File: config.mk
export PLATFORM = ihp-sg13g2
export DESIGN_NAME = fdk_regfile
export DESIGN_NICKNAME = d
export VERILOG_FILES = /design/src/rtl/fdk_regfile.sv
export SDC_FILE = /design/constraint.sdc
export NUM_CORES = 1
export LEC_CHECK = 0
export ABC_AREA = 0
export BUFFER_PORTS_ARGS = -buffer_cell sg13g2_buf_2
export CAP_MARGIN = 20
export CELL_PAD_IN_SITES_DETAIL_PLACEMENT = 0
export CELL_PAD_IN_SITES_GLOBAL_PLACEMENT = 1
export CORE_AREA = 18 18 365 368
export DETAILED_ROUTE_END_ITERATION = 10
export DIE_AREA = 0 0 383 386
export GPL_ROUTABILITY_DRIVEN = 1
export PLACE_DENSITY_LB_ADDON = 0.1
export SYNTH_ARGS = -nofsm -noshare
export SYNTH_HDL_FRONTEND = slang
export SYNTH_SLANG_ARGS = --single-unit
File: constraint.sdc
create_clock -name sysclk -period 1.3 [get_ports sysclk]
set_input_delay 0.26 -clock sysclk [delete_from_list [all_inputs] [get_ports sysclk]]
set_output_delay 0.26 -clock sysclk [all_outputs]
set_load 0.01 [all_outputs]
File: src/rtl/fdk_regfile.sv
// Parameterised register bank for the FDK access types RW, RO, WO, RW2C and RW2S.
// Single-outstanding req/ack host bus; hardware side supplies RO data and set/clear events.
module fdk_regfile #(
  parameter int unsigned NREG   = 8,
  parameter int unsigned DATA_W = 32,
  parameter int unsigned ADDR_W = (NREG > 1) ? $clog2(NREG) : 1,
  parameter logic [NREG*DATA_W-1:0] RESET_VAL = '0,
  parameter logic [NREG*DATA_W-1:0] RO_MASK   = '0,
  parameter logic [NREG*DATA_W-1:0] WO_MASK   = '0,
  parameter logic [NREG*DATA_W-1:0] RW2C_MASK = '0,
  parameter logic [NREG*DATA_W-1:0] RW2S_MASK = '0,
  parameter logic [NREG*DATA_W-1:0] IRQ_MASK  = '0
) (
  input  logic                     sysclk,
  input  logic                     sysrst_n,
  input  logic                     reg_rd,
  input  logic                     reg_wr,
  input  logic [ADDR_W-1:0]        reg_addr,
  input  logic [DATA_W-1:0]        reg_wdata,
  input  logic [DATA_W/8-1:0]      reg_be,
  output logic                     reg_ack,
  output logic [DATA_W-1:0]        reg_rdata,
  output logic                     reg_err,
  input  logic [NREG*DATA_W-1:0]   hw_rdata,
  input  logic [NREG*DATA_W-1:0]   hw_set,
  input  logic [NREG*DATA_W-1:0]   hw_clr,
  output logic [NREG*DATA_W-1:0]   reg_q,
  output logic [NREG-1:0]          wr_pulse,
  output logic                     irq
);

  localparam int unsigned BE_W  = DATA_W / 8;
  localparam int unsigned NSLOT = 1 << ADDR_W;

  // Configuration sanity, caught at elaboration.
  if (((RO_MASK & WO_MASK) | (RO_MASK & RW2C_MASK) | (RO_MASK & RW2S_MASK) |
       (WO_MASK & RW2C_MASK) | (WO_MASK & RW2S_MASK) | (RW2C_MASK & RW2S_MASK)) != '0)
  begin : g_mask_overlap
    $error("fdk_regfile: access-type masks overlap");
  end
  if ((DATA_W % 8) != 0 || DATA_W == 0) begin : g_bad_width
    $error("fdk_regfile: DATA_W must be a non-zero multiple of 8");
  end
  if (NREG < 2 || NREG > 256 || NSLOT < NREG) begin : g_bad_depth
    $error("fdk_regfile: NREG out of range or ADDR_W too narrow");
  end

  typedef enum logic {ST_IDLE, ST_ACK} state_e;

  state_e                   state_q, state_d;
  logic                     accept, bad, do_wr, do_rd;
  logic                     ack_d, err_d, irq_d;
  logic [DATA_W-1:0]        rdata_d;
  logic [NREG-1:0]          pulse_d;
  logic [DATA_W-1:0]        be_bits;
  logic [NREG*DATA_W-1:0]   store_flat;
  logic [DATA_W-1:0]       rview [NSLOT];

  for (genvar g = 0; g < BE_W; g++) begin : g_be
    assign be_bits[g*8 +: 8] = {8{reg_be[g]}};
  end

  // Next-state and request decode; all bus outputs are registered from the _d values.
  always_comb begin : fsm_next
    state_d = state_q;
    accept  = 1'b0;
    case (state_q)
      ST_IDLE: begin
        if (reg_rd || reg_wr) begin
          accept  = 1'b1;
          state_d = ST_ACK;
        end
      end
      ST_ACK:  state_d = ST_IDLE;
    endcase
    bad     = accept && ((32'(reg_addr) >= NREG) || (reg_rd && reg_wr));
    do_wr   = accept && reg_wr && !bad;
    do_rd   = accept && reg_rd && !bad;
    ack_d   = accept;
    err_d   = bad;
    rdata_d = do_rd ? rview[reg_addr] : '0;
    irq_d   = |(store_flat & RW2C_MASK & IRQ_MASK);
  end

  always_ff @(posedge sysclk or negedge sysrst_n) begin : fsm_state
    if (!sysrst_n) state_q <= ST_IDLE;
    else           state_q <= state_d;
  end

  always_ff @(posedge sysclk or negedge sysrst_n) begin : out_regs
    if (!sysrst_n) begin
      reg_ack   <= 1'b0;
      reg_rdata <= '0;
      reg_err   <= 1'b0;
      wr_pulse  <= '0;
      irq       <= 1'b0;
    end else begin
      reg_ack   <= ack_d;
      reg_rdata <= rdata_d;
      reg_err   <= err_d;
      wr_pulse  <= pulse_d;
      irq       <= irq_d;
    end
  end

  // Per-register storage; RO positions are never stored so reg_q shows them as 0.
  for (genvar r = 0; r < NREG; r++) begin : g_reg
    localparam logic [DATA_W-1:0] RO_R  = RO_MASK[r*DATA_W +: DATA_W];
    localparam logic [DATA_W-1:0] WO_R  = WO_MASK[r*DATA_W +: DATA_W];
    localparam logic [DATA_W-1:0] C_R   = RW2C_MASK[r*DATA_W +: DATA_W];
    localparam logic [DATA_W-1:0] S_R   = RW2S_MASK[r*DATA_W +: DATA_W];
    localparam logic [DATA_W-1:0] PL_R  = ~(RO_R | C_R | S_R);
    localparam logic [DATA_W-1:0] RST_R = RESET_VAL[r*DATA_W +: DATA_W] & ~RO_R;

    logic              sel;
    logic [DATA_W-1:0] m, sw1, q, d;

    assign sel = do_wr && (reg_addr == ADDR_W'(r));
    assign m   = sel ? be_bits : '0;
    assign sw1 = m & reg_wdata;

    // hw_set beats a software clear; a software set beats hw_clr.
    assign d = (PL_R & ((q & ~m) | sw1))
             | (C_R  & ((q & ~sw1) | hw_set[r*DATA_W +: DATA_W]))
             | (S_R  & ((q & ~hw_clr[r*DATA_W +: DATA_W]) | sw1));

    always_ff @(posedge sysclk or negedge sysrst_n) begin : store
      if (!sysrst_n) q <= RST_R;
      else           q <= d;
    end

    assign store_flat[r*DATA_W +: DATA_W] = q;
    assign rview[r]   = (q & ~(RO_R | WO_R)) | (hw_rdata[r*DATA_W +: DATA_W] & RO_R);
    assign pulse_d[r] = sel;
  end

  for (genvar a = NREG; a < NSLOT; a++) begin : g_pad
    assign rview[a] = '0;
  end

  assign reg_q = store_flat;

endmodule

=== Word-level counts from Yosys, hierarchy flattened ===
Index checks and enable logic that the tools add are counted.

* Register bits: 299
* Input port bits: 811
* Output and inout bits: 299
* Word-level logic and storage cells: 87

* $lt $le $gt $ge: 1
* Eq/ne operators: 7
* Mux-type cells: 15
* Bitwise gates (word level): 34
* Reductions and logical operators: 17

{| class="wikitable"
|+ Operators with widths
! operator !! number
|-
| bitwise AND 32 bit || 16
|-
| 2-to-1 mux 32 bit || 11
|-
| inverter 32 bit || 8
|-
| OR 32 bit || 8
|-
| binary-select mux 32 bit (select 3 bit) || 1
|-
| logical AND 1 bit || 14
|-
| equality test 3 bit (second input constant) || 4
|-
| equality test 3 x 2 -> 1 bit (second input constant) || 2
|-
| greater-or-equal comparator 4 bit (second input constant) || 1
|-
| inverter 3 -> 4 bit || 1
|-
| equality test 3 x 1 -> 1 bit (second input constant) || 1
|-
| zero test 3 bit || 1
|-
| 2-to-1 mux 1 bit || 2
|-
| one-hot mux 1 bit (2 select lines) || 1
|-
| zero test 1 bit || 1
|-
| logical OR 1 bit || 1
|-
| inverter 1 bit || 1
|}

=== Longest topological paths before layout ===
Gate-level depths: netlist (run 1).

* Word-level depth: 11
* Gate-level depth with buffers: 7

=== Least setup slack after synthesis (run 1) ===
No wires, ideal clock.

* Kind: input to register
* Start point: input reg_addr[1]
* End point: register g_reg[0].q[0]
* Setup time: 0.122 ns
* Arrival time: 0.926 ns
* Data required time: 1.178 ns
* Slack: 0.252 ns
* Stages: 6
* Buffers on the path: 3
* Cells stage by stage: buf_8 -> or4_1 -> buf_4 -> nor2_2 -> buf_8 -> mux2_1

* Longest elaborated chain between the ends: 6
* Elaborated cells on any way between the ends: 7
* Those cells by class: mux (1); bitwise (4); reduce/logical (2)

{| class="wikitable"
|+ Ends and longest elaborated chain
! item !! line !! RTL
|-
| from (decl) || 18 || <nowiki>input logic [ADDR_W-1:0] reg_addr,</nowiki>
|-
| zero test 3 bit (*) || 118 || <nowiki>assign sel = do_wr && (reg_addr == ADDR_W'(r));</nowiki>
|-
| logical AND 1 bit (*) || 118 ||
|-
| 2-to-1 mux 32 bit (*) || 119 || <nowiki>assign m = sel ? be_bits : '0;</nowiki>
|-
| inverter 32 bit || 123 || <nowiki>assign d = (PL_R & ((q & ~m) | sw1))</nowiki>
|-
| bitwise AND 32 bit || 123 ||
|-
| OR 32 bit (*) || 123 ||
|-
| to (signal assigned) || 128 || <nowiki>if (!sysrst_n) q <= RST_R;</nowiki>
|-
| to (signal assigned) || 129 || <nowiki>else q <= d;</nowiki>
|-
| to (decl) || 116 || <nowiki>logic [DATA_W-1:0] m, sw1, q, d;</nowiki>
|}

Every way passes the cells marked *; elsewhere a longest branch is shown, timed or not.

==> metrics.log, run 1 <==
INFO  metric cts-root-to-sink-buffers = 3
INFO  metric tmin_final = 1.14 ns
INFO  metric floorplan.die.width = 383 um
INFO  metric maxSlewViolCount = 0
INFO  metric yosys.area.top_type_share = 58.3%
INFO  metric vias_after_detailed_routing = 9303
INFO  metric hold_class = input pin to register
INFO  metric grt_first_pass_wirelength = between 100000 and 150000 um
INFO  metric largest_net_degree_at_the_start_of_global_routing = 9
INFO  metric final-hold-violation-count = 0
INFO  metric dr_wl_cell = around 60 um
INFO  metric critical_path.reg2reg.startpoint = reg_ack
INFO  metric p_leak = 5800 nW
INFO  metric tritoncts = built
INFO  metric design.portCount = 1110
INFO  metric worst_skew_pair.late_latency = 0.29 ns
INFO  metric synthesis.nets = 1836
INFO  metric total_power = 27.2 mW
INFO  metric power.ir.vdd_worst = between 0.009 and 0.01 V
INFO  metric post-route-drc-count = 0
INFO  metric hpwl = 71200 um
INFO  metric power.density = 866 nW/um2
INFO  metric synthToLayoutAreaGrowth = 25.2%
INFO  metric antenna_found_initial = 0
INFO  metric setup_repair_after_global_routing_missed_its_margin = false
INFO  metric grt.total_usage = approximately 7.7%
INFO  metric worstHoldPathCells = 2
INFO  metric cts_sinks = 298
INFO  metric number_of_standard_cell_rows_in_the_floorplan = 92
INFO  metric yosys_warns = 1
INFO  metric placeableCoreArea = 121000 um2
INFO  metric fanout_violations = 0
INFO  metric reg2reg_to = g_reg[6].q[13]
INFO  metric diodes = 0
INFO  metric postCtsHoldBufs = 0
INFO  metric final_layout_size_suffix_gt1_share = 37.3%
INFO  metric dieHeight = 386 um
INFO  metric groute.layer.metal2.usage = 17.4%
INFO  metric final_antenna_net_count = 0
INFO  metric top_cell_family_by_delay_on_the_critical_path = simple AND/OR/NAND/NOR gates
INFO  metric critPathSlowestCell = sg13g2_dfrbpq_1
INFO  metric reg2regPathDepth = 6
INFO  metric critical_path.cell_chain = nor2b_2 > nand3b_1 > buf_4 > nor2_2 > buf_4 > mux2_1
INFO  metric clk_transition_reported_paths = about 0.03 ns
INFO  metric yosysMostFrequentCell = sg13g2_mux2_1
INFO  metric synth_largest_area_cell = sg13g2_dfrbpq_1
INFO  metric finalSetupViolCount = 0
INFO  metric hold_start = reg_rd
INFO  metric worst_path_largest_cell_delay = 0.24 ns
INFO  metric final_net_count = 2302
INFO  metric period_share = 87.7%
INFO  metric crit_required = 1.46 ns
INFO  metric cp.buffers_inverters = 2
INFO  metric cts_inserted_buffers = 47
INFO  metric drt_iter0_markers = 370
INFO  metric worst_hold_slack = 0.195 ns
INFO  metric post_layout_nonfiller_instances = 1492
INFO  metric fmax = between 0.8 and 0.9 GHz
INFO  metric drt_pre_antenna_iters = 4
INFO  metric timing.critical_path.fanout_max = 6
INFO  metric pin_slew_with_the_least_headroom_to_its_limit = 0.309 ns
INFO  metric dpl.cell_count = 1442
INFO  metric yosys.cell_types.count = 27
INFO  metric synthFlopType = sg13g2_dfrbpq_1
INFO  metric ctsHtreeMaxLevel = 3
INFO  metric syn_inst = 1025
INFO  metric headroom_to_the_max_slew_limit = 87.7%
INFO  metric whs_endpoint = wr_pulse[0]
INFO  metric place.gp.congestion = 0.585
INFO  metric synth.cell_area = 25100 um2
INFO  metric globalRoutemetal3Util = 13.8%
INFO  metric die_area = between 100000 and 150000 um2
INFO  metric wp_data_arrival = around 1.3 ns
INFO  metric post_cts.resized_instances = 0
INFO  metric tapcell.inserted = 0
INFO  metric worst_setup_start_kind = register
INFO  metric setup_tns = 0 ns
INFO  metric synth-seq-cells = slightly below 300
INFO  metric timing.critical_path.to_type = register
INFO  metric r2r_setup_slack = 0.16 ns
INFO  metric port_bufs = 340
INFO  metric fin_skew = 0.0141 ns
INFO  metric synth.yosys.seq_area_share = around 58%
INFO  metric synth.top_cells.by_area = sg13g2_dfrbpq_1 (58%), sg13g2_mux2_1 (25%), sg13g2_buf_8 (3.9%)
INFO  metric syn_area_per_cell = about 24 um2
INFO  metric viasPerCell = 6.24
INFO  metric cts_setup_buffers = 0
INFO  metric detail_route.wirelength = 88900 um
INFO  metric gr-usage-metal4 = 0%
INFO  metric top_usage_layer = Metal2
INFO  metric globalRouteOverflowTotal = 0
INFO  metric status = finished, final reports clean
INFO  metric synth.cells.most_frequent = sg13g2_mux2_1 (349), sg13g2_dfrbpq_1 (298), sg13g2_o21ai_1 (66)
INFO  metric critical-path-top-cell-by-count = sg13g2_buf_4
INFO  metric cap_viol_max_count = 0
INFO  metric initial_core_util = 20.8%
INFO  metric grt_pass1_vias = between 10000 and 15000
INFO  metric cts_root_buf = sg13g2_buf_16
INFO  metric worst-setup-path-type = register to register
==> worst max-delay path by stage <==
stage                     end  slack, ns  cells past startpoint   startpoint
2_1_floorplan   g_reg[0].q[0]       0.25                      6  reg_addr[1]
3_3_place_gp     reg_rdata[3]      -0.09                      6  reg_addr[1]
3_5_place_dp     reg_rdata[7]      -0.09                      6  reg_addr[1]
4_1_cts        g_reg[6].q[15]       0.14                      6      reg_ack
5_1_grt        g_reg[1].q[13]       0.06                      6      reg_ack
6_report       g_reg[6].q[13]       0.16                      6      reg_ack
==> cells in the final DEF, fill, tap and decap left out, drive strengths merged <==
cell	n
buf	578
or4	1
dfrbpq	298
nor2b	15
tielo	1
o21ai	66
nand3b	2
a21oi	63
nand2b	4
and2	1
a22oi	33
and3	1
nand3	1
nor2	59
mux2	349
inv	3
nor3	5
nand2	12
==> worst reg2reg max path, delay by kind of cell, from the launching register on <==
family	cells	stage delay [ns]
and+or+nand+nor	3	0.35
buffers and inverters	2	0.28
DFF	1	0.24
muxes	1	0.15
==> routing by layer <==
layer   vias up  wire length, um  part of all wire (%)
Metal1     4807                -                     -
Metal2     4463            44300                    50
Metal3       33            43900                    49
Metal4        0              596                  0.67
Metal5        -                0                     0
==> logic make-up after synthesis <==
| group | Yosys count | synth area share (%) |
|---|---|---|
| muxes | 349 | 25.3 |
| other | 1 | 0.0290 |
| buffers and inverters | 114 | 6.46 |
| and+or+nand+nor | 101 | 3.89 |
| DFF | 298 | 58.3 |
| AOI/OAI and AO/OA | 162 | 6.10 |
==> stage by stage <==
stage	utilization [%]	area, um2	setup slack [ns]
floorplan	-	25100	0.252
global placement	24.1	29100	-0.0908
detailed placement	24.1	29100	-0.0907
CTS	26.0	31400	0.136
global route	26.0	31400	0.0574
finish	26.0	31400	0.160
==> power by group <==
part	internal, mW	switching, mW	total, mW
clock	5.60	3.02	8.62
sequential	14.2	0.861	15.1
combinational	1.78	1.70	3.48
==> registers in the layout, indices dropped and copies added (netlist names) <==
| register | count |
|---|---|
| g.q | 256 |
| wr_pulse | 8 |
| reg_rdata | 32 |
| reg_ack | 1 |
| reg_err | 1 |
==> cell type report <==
| class | instances | area (um2) |
|---|---|---|
| tie cells | 1 | 7.26 |
| flip-flops and latches | 298 | 14600 |
| multi-input cells | 612 | 8840 |
| fillers | 8079 | 89200 |
| inverters | 3 | 23.6 |
| clock buffers | 50 | 2270 |
| repair buffers | 528 | 5630 |
Note: power is estimated with default switching activity, not from simulation.
==> inputs of run 2 (changes only) <==
- clock period: 1.3 -> 0.95 ns (I/O delays scaled with it)
==> run 2 against run 1 <==
Effect of this change:
- critical path type unchanged
- power is 38% higher
- highest routed layer is now Metal5
- count of clock-buffer cells in the layout did not move
- wire length rose by 0.73%
- clock power grew 37%
- critical path depth unchanged
- critical endpoint is now g_reg[4].q[7]
- the flow now finishes with violations (setup timing)
- via count is 2.6% higher
- clock skew is 0.0056 ns lower
- combinational power is 41% higher
==> metrics.log, run 2 (synthesis gave the netlist of run 1 again) <==
INFO  metric layout.cells.most_common_list = sg13g2_buf_2 (381), sg13g2_mux2_1 (349), sg13g2_dfrbpq_1 (293)
INFO  metric post_layout_nonfiller_instances = 1508 (+1.1%)
INFO  metric groute.layer.metal2.usage = 17.4% (about the same)
INFO  metric reg2regPathDepth = 6 (unchanged)
INFO  metric final_layout_size_suffix_gt1_share = 39.5% (+2.3 points)
INFO  metric final_net_count = 2318 (+0.70%)
INFO  metric p_leak = 5770 nW (-0.54%)
INFO  metric cts_root_buf = sg13g2_buf_16
INFO  metric postCtsHoldBufs = 0 (unchanged)
INFO  metric worst_skew_pair.late_latency = 0.28 ns (about the same)
INFO  metric post-route-drc-count = 0 (unchanged)
INFO  metric crit_required = 1.10 ns (-0.36 ns)
INFO  metric antenna_found_initial = 0 (unchanged)
INFO  metric grt_pass1_vias = 11000 (+3.1%)
INFO  metric wp_data_arrival = 1.22 ns (-0.08 ns)
INFO  metric globalRoutemetal3Util = 13.9% (+0.070 points)
INFO  metric clk_transition_reported_paths = 0.03 ns (about the same)
INFO  metric dr_wl_cell = 59.4 um (-0.34%)
INFO  metric gr-usage-metal4 = 0.0770% (+0.077 points)
INFO  metric worst_setup_start_kind = register
INFO  metric final_common_cell = sg13g2_buf_2
INFO  metric timing.critical_path.to_type = register
INFO  metric final-hold-violation-count = 0 (unchanged)
INFO  metric synthToLayoutAreaGrowth = 28.5%
INFO  metric violations = setup timing
INFO  metric power.ir.vdd_worst = 0.0154 V (+67%)
INFO  metric period_share = 112% (+25 points)
INFO  metric grt_first_pass_wirelength = 118000 um (+0.53%)
INFO  metric r2r_setup_slack = -0.12 ns (-0.28 ns)
INFO  metric status = finished, violations left
INFO  metric timing.critical_path.fanout_max = 8 (+2)
INFO  metric post-route-worst-setup-slack = -0.118 ns (-0.278 ns)
INFO  metric fanout_violations = 0 (unchanged)
INFO  metric top_usage_layer = Metal2
INFO  metric viasPerCell = 6.33 (+1.5%)
INFO  metric tmin_final = 1.07 ns (-0.0719 ns)
INFO  metric fillers = 8040 (-0.48%)
INFO  metric place.gp.congestion = 0.597 (+2.2%)
INFO  metric setup_repair_after_global_routing_missed_its_margin = true
INFO  metric ctsHtreeMaxLevel = 3 (unchanged)
INFO  metric cts_inserted_buffers = 47 (unchanged)
INFO  metric worstHoldPathCells = 2 (unchanged)
INFO  metric power.density = 1160 nW/um2 (+34%)
INFO  metric fin_skew = 0.00851 ns (-0.00561 ns)
INFO  metric fmax = 0.937 GHz (+6.7%)
INFO  metric worst-setup-path-type = register to register
INFO  metric tapcell.inserted = 0 (unchanged)
INFO  metric dp_slack = -0.325 ns (-0.234 ns)
INFO  metric detail_route.wirelength = 89500 um (+0.73%)
INFO  metric floorplan.die.width = 383 um (unchanged)
INFO  metric hold_class = input pin to register
INFO  metric headroom_to_the_max_slew_limit = 86.6% (-1.1 points)
INFO  metric grt.total_usage = 7.76% (+0.040 points)
INFO  metric maxSlewViolCount = 0 (unchanged)
INFO  metric pin_slew_with_the_least_headroom_to_its_limit = 0.336 ns (+0.0267 ns)
INFO  metric die_area = 148000 um2 (unchanged)
INFO  metric wl_metal4 = 1160 um (+95%)
INFO  metric wl_metal2 = 44100 um (-0.62%)
INFO  metric dieHeight = 386 um (unchanged)
INFO  metric tritoncts = built
INFO  metric metal3_length = 44300 um (+0.81%)
INFO  metric cap_viol_max_count = 0 (unchanged)
INFO  metric cts_sinks = 298 (unchanged)
INFO  metric cts-root-to-sink-buffers = 3 (unchanged)
INFO  metric port_bufs = 340 (unchanged)
INFO  metric vias_after_detailed_routing = 9547 (+2.6%)
INFO  metric number_of_standard_cell_rows_in_the_floorplan = 92 (unchanged)
INFO  metric top_reg_by_flops = g.q
INFO  metric diodes = 0 (unchanged)
INFO  metric dpl.cell_count = 1452 (+0.69%)
INFO  metric largest_registers = g.q: 256 flops, reg_rdata: 32 flops, wr_pulse: 8 flops
INFO  metric final_antenna_net_count = 0 (unchanged)
INFO  metric globalRouteOverflowTotal = 0 (unchanged)
INFO  metric drt_iter0_markers = 319 (-14%)
INFO  metric design.portCount = 1110 (unchanged)
INFO  metric placeableCoreArea = 121000 um2 (unchanged)
INFO  metric largest_net_degree_at_the_start_of_global_routing = 9 (unchanged)
INFO  metric finalSetupViolCount = 286 (+286)
INFO  metric hpwl = 71900 um (+0.94%)
INFO  metric number_of_flip_flops_in_the_largest_register = 256 (unchanged)
INFO  metric initial_core_util = 20.8% (unchanged)
INFO  metric drt_pre_antenna_iters = 4 (unchanged)
==> run 2: changes by cell type in the layout (fill, tap and decap cells not counted) <==
cell             before  now
sg13g2_buf_4         18   14
sg13g2_buf_2        380  381
sg13g2_dfrbpq_2       0    5
sg13g2_dfrbpq_1     298  293
sg13g2_buf_8         60   88
sg13g2_buf_1         70   54
sg13g2_buf_16        50   57
sg13g2_a21oi_2        0    2
sg13g2_nor3_2         1    2
sg13g2_nor3_1         4    3
sg13g2_a21oi_1       63   61
==> run 2: worst max-delay path, stage by stage (launching register included) <==
cell and delay [ns]:
sg13g2_dfrbpq_2 0.19, sg13g2_or4_1 0.24, sg13g2_buf_2 0.10, sg13g2_buf_8 0.08
sg13g2_nor2_2 0.06, sg13g2_buf_8 0.11, sg13g2_mux2_1 0.17
==> run 2: per-layer routing <==
metal	vias up	part of all wire [%]
Metal1	4840	-
Metal2	4625	49
Metal3	80	49
Metal4	2	1.3
Metal5	-	0.0022
==> run 2: area by class of cell <==
type,instances,area (um2),share of cell area [%]
Sequential cell,298,14600,45.4
Multi-Input combinational cell,612,8850,27.5
Timing Repair Buffer,544,6440,20.0
Clock buffer,50,2270,7.04
Inverter,3,23.6,0.0732
Tie cell,1,7.26,0.0225
==> run 2: metrics by stage <==
step	cell area, um2	hold slack, ns	power [mW]	TNS [ns]	util (%)
2_1_floorplan	25100	0.277	22.5	-0.753	-
3_3_place_gp	29700	0.320	25.9	-55.49	24.6
3_5_place_dp	29700	0.323	25.9	-58.85	24.6
4_1_cts	32100	0.0996	37.7	-21.92	26.6
5_1_grt	32200	0.102	38.7	-43.51	26.7
6_report	32200	0.170	37.4	-20.63	26.7
==> run 2: power breakdown <==
| part | total [mW] | internal [mW] | switching (mW) |
|---|---|---|---|
| logic | 4.91 | 2.58 | 2.33 |
| registers | 20.7 | 19.4 | 1.27 |
| clock network | 11.8 | 7.66 | 4.13 |
| total | 37.4 | 29.7 | 7.73 |
==> run 2: repair_timing <==
item                       CTS  global route
pin swaps                   17            14
setup buffers                6             2
setup endpoints to repair  276           292
gates resized for setup     15            17
==> run 2: worst paths after layout <==
check / from / to
min in group asynchronous: sysrst_n / g_reg[0].q[23]
max: reg_ack / g_reg[4].q[7]
min reg2reg: g_reg[4].q[25] / g_reg[4].q[25]
max reg2reg: reg_ack / g_reg[4].q[7]
min: reg_wdata[24] / g_reg[0].q[24]
max in group asynchronous: sysrst_n / g_reg[5].q[27]
==> inputs of run 3 (changes only) <==
- CAP_MARGIN: 20 -> not set
- CELL_PAD_IN_SITES_DETAIL_PLACEMENT: 0 -> not set
- CELL_PAD_IN_SITES_GLOBAL_PLACEMENT: 1 -> not set
- PLACE_DENSITY_LB_ADDON: 0.1 -> not set
==> run 3 against run 2 <==
Effect of this change:
- core utilization is 0.12 points lower
- critical path type unchanged
- flip-flop and latch count stayed put
- clock power hardly changed
- design area is 0.47% lower
- hold slack worse by 0.0035 ns
- power is 1.0% lower
- die area stayed put
- critical path depth stayed put
- final cell count stayed put
- count of clock-buffer cells in the layout stayed put
- sequential power hardly changed
- largest cell class unchanged
- the run still ends with setup timing unresolved
==> metrics.log, run 3 (synthesis gave the netlist of run 1 again) <==
INFO  metric status = finished, violations left
INFO  metric violations = setup timing
INFO  metric worst_path_largest_cell_delay = 0.24 ns (about the same)
INFO  metric placeableCoreArea = 121000 um2 (unchanged)
INFO  metric worst_setup_start_kind = register
INFO  metric worst_hold_slack = 0.166 ns (-0.00353 ns)
INFO  metric clk_transition_reported_paths = 0.03 ns (about the same)
INFO  metric number_of_standard_cell_rows_in_the_floorplan = 92 (unchanged)
INFO  metric final_core_util = 26.6% (-0.12 points)
INFO  metric register_area = 14600 um2 (about the same)
INFO  metric cts_inserted_buffers = 47 (unchanged)
INFO  metric total_power = 37.0 mW (-1.0%)
INFO  metric cp.depth = 6 (unchanged)
INFO  metric ctsHtreeMaxLevel = 3 (unchanged)
INFO  metric cts_sinks = 298 (unchanged)
INFO  metric final_net_count = 2318 (unchanged)
INFO  metric setup_repair_after_global_routing_missed_its_margin = true
INFO  metric initial_core_util = 20.8% (unchanged)
INFO  metric cts_root_buf = sg13g2_buf_16
INFO  metric maxSlewViolCount = 0 (unchanged)
INFO  metric post-route-worst-setup-slack = -0.107 ns (+0.0106 ns)
INFO  metric top_cell_family_by_delay_on_the_critical_path = simple AND/OR/NAND/NOR gates
INFO  metric hpwl = 63300 um (-12%)
INFO  metric wp_data_arrival = 1.21 ns (about the same)
INFO  metric post-route-drc-count = 0 (unchanged)
INFO  metric power.ir.vdd_worst = 0.0141 V (-8.3%)
INFO  metric top_reg_by_flops = g.q
INFO  metric cp.buffers_inverters = 3 (unchanged)
INFO  metric antenna_found_initial = 2 (+2)
INFO  metric finalSetupViolCount = 280 (-2.1%)
INFO  metric worstHoldPathCells = 2 (unchanged)
INFO  metric pin_slew_with_the_least_headroom_to_its_limit = 0.222 ns (-0.114 ns)
INFO  metric reg2regPathDepth = 6 (unchanged)
INFO  metric largest_net_degree_at_the_start_of_global_routing = 9 (unchanged)
INFO  metric place.gp.congestion = 0.621 (+3.9%)
INFO  metric final-hold-violation-count = 0 (unchanged)
INFO  metric critPathSlowestCell = sg13g2_or4_1
INFO  metric layout.cells.most_common_list = sg13g2_buf_2 (372), sg13g2_mux2_1 (349), sg13g2_dfrbpq_1 (297)
INFO  metric multi_input_area = 8850 um2 (about the same)
INFO  metric tapcell.inserted = 0 (unchanged)
INFO  metric wl_metal2 = 37300 um (-15%)
INFO  metric headroom_to_the_max_slew_limit = 91.2% (+4.5 points)
INFO  metric cts-root-to-sink-buffers = 3 (unchanged)
INFO  metric grt.total_usage = 6.57% (-1.2 points)
INFO  metric r2r_setup_slack = -0.11 ns (about the same)
INFO  metric hold_class = input pin to register
INFO  metric tritoncts = built
INFO  metric post_layout_nonfiller_instances = 1508 (unchanged)
INFO  metric setup_tns = -13.98 ns (+6.65 ns)
INFO  metric grt_first_pass_wirelength = 105000 um (-11%)
INFO  metric postCtsHoldBufs = 0 (unchanged)
INFO  metric fmax = 0.946 GHz (+1.0%)
INFO  metric timing.critical_path.to_type = register
INFO  metric die_area = 148000 um2 (unchanged)
INFO  metric worst_skew_pair.late_latency = 0.28 ns (about the same)
INFO  metric final_layout_size_suffix_gt1_share = 39.3% (-0.27 points)
INFO  metric dieHeight = 386 um (unchanged)
INFO  metric floorplan.die.width = 383 um (unchanged)
INFO  metric dr_wl_cell = 51.2 um (-14%)
INFO  metric fin_skew = 0.00539 ns (-0.00311 ns)
INFO  metric detail_route.wirelength = 77200 um (-14%)
INFO  metric drt_pre_antenna_iters = 5 (+1)
INFO  metric period_share = 111% (-1.1 points)
INFO  metric crit_required = 1.10 ns (about the same)
INFO  metric viasPerCell = 6.69 (+5.7%)
INFO  metric critPathCapture = g_reg[4].q[5]
INFO  metric diodes = 0 (unchanged)
INFO  metric final_antenna_net_count = 0 (unchanged)
INFO  metric fanout_violations = 0 (unchanged)
INFO  metric cap_viol_max_count = 0 (unchanged)
INFO  metric drt_iter0_markers = 676 (+110%)
INFO  metric vias_after_detailed_routing = 10100 (+5.7%)
INFO  metric fillers = 7891 (-1.9%)
INFO  metric final_common_cell = sg13g2_buf_2
INFO  metric metal3_length = 37600 um (-15%)
INFO  metric power.density = 1160 nW/um2 (-0.57%)
INFO  metric dpl_cell_area = 29600 um2 (-0.21%)
INFO  metric p_leak = 5810 nW (+0.56%)
INFO  metric reg2reg_to = g_reg[4].q[5]
INFO  metric dp_slack = -0.334 ns (-0.00885 ns)
INFO  metric port_bufs = 340 (unchanged)
INFO  metric globalRouteOverflowTotal = 0 (unchanged)
INFO  metric grt_pass1_vias = 10700 (-2.5%)
INFO  metric critical_path.reg2reg.startpoint = reg_ack
INFO  metric wl_metal4 = 2190 um (+88%)
INFO  metric dpl.cell_count = 1452 (unchanged)
INFO  metric worst-setup-path-type = register to register
INFO  metric largest_registers = g.q: 256 flops, reg_rdata: 32 flops, wr_pulse: 8 flops
INFO  metric design.portCount = 1110 (unchanged)
INFO  metric tmin_final = 1.06 ns (-0.0106 ns)
INFO  metric startpoint = reg_ack
INFO  metric final_non_filler_cell_area = 32100 um2 (-0.47%)
INFO  metric timing.critical_path.fanout_max = 8 (unchanged)
INFO  metric synthToLayoutAreaGrowth = 27.9%
INFO  metric number_of_flip_flops_in_the_largest_register = 256 (unchanged)
INFO  metric critical_path.cell_chain = or4_1 > buf_1 > buf_2 > nor2_2 > buf_8 > mux2_1
[run 3: worst min path at each step]
stage / startpoint / to
floorplan: reg_wr / reg_err
global placement: g_reg[6].q[24] / g_reg[6].q[24]
detailed placement: g_reg[6].q[5] / g_reg[6].q[5]
CTS: reg_wdata[2] / g_reg[6].q[2]
global route: reg_wdata[2] / g_reg[4].q[2]
finish: reg_wdata[31] / g_reg[3].q[31]
[run 3: worst reg2reg max path: stages (launching register included)]
cell and delay [ns]:
sg13g2_dfrbpq_2 0.19, sg13g2_or4_1 0.24, sg13g2_buf_1 0.08, sg13g2_buf_2 0.08, sg13g2_nor2_2 0.07, sg13g2_buf_8 0.11
sg13g2_mux2_1 0.16
[run 3: report_power, final]
| part | internal, mW | switching (mW) | total (mW) |
|---|---|---|---|
| clock | 7.65 | 3.90 | 11.6 |
| combinational | 2.56 | 2.32 | 4.88 |
| sequential | 19.4 | 1.16 | 20.6 |
[run 3: final cells by class]
cell class              count  area share [%]
inverters                   3          0.0736
clock buffers              50            7.08
repair buffers            544            19.7
multi-input cells         612            27.6
tie cells                   1          0.0226
flip-flops and latches    298            45.5
[run 3: layer usage]
layer,GRT usage [%],part of all wire (%),up-vias
Metal5,0,0.071,-
Metal2,14.9,48,4983
Metal1,-,-,4834
Metal3,11.6,49,263
Metal4,0.174,2.8,8
[run 3: repair_timing]
action	in CTS	in global routing
setup buffers	4	7
resized for setup	7	18
pin swaps	7	10
setup endpoints to repair	289	297
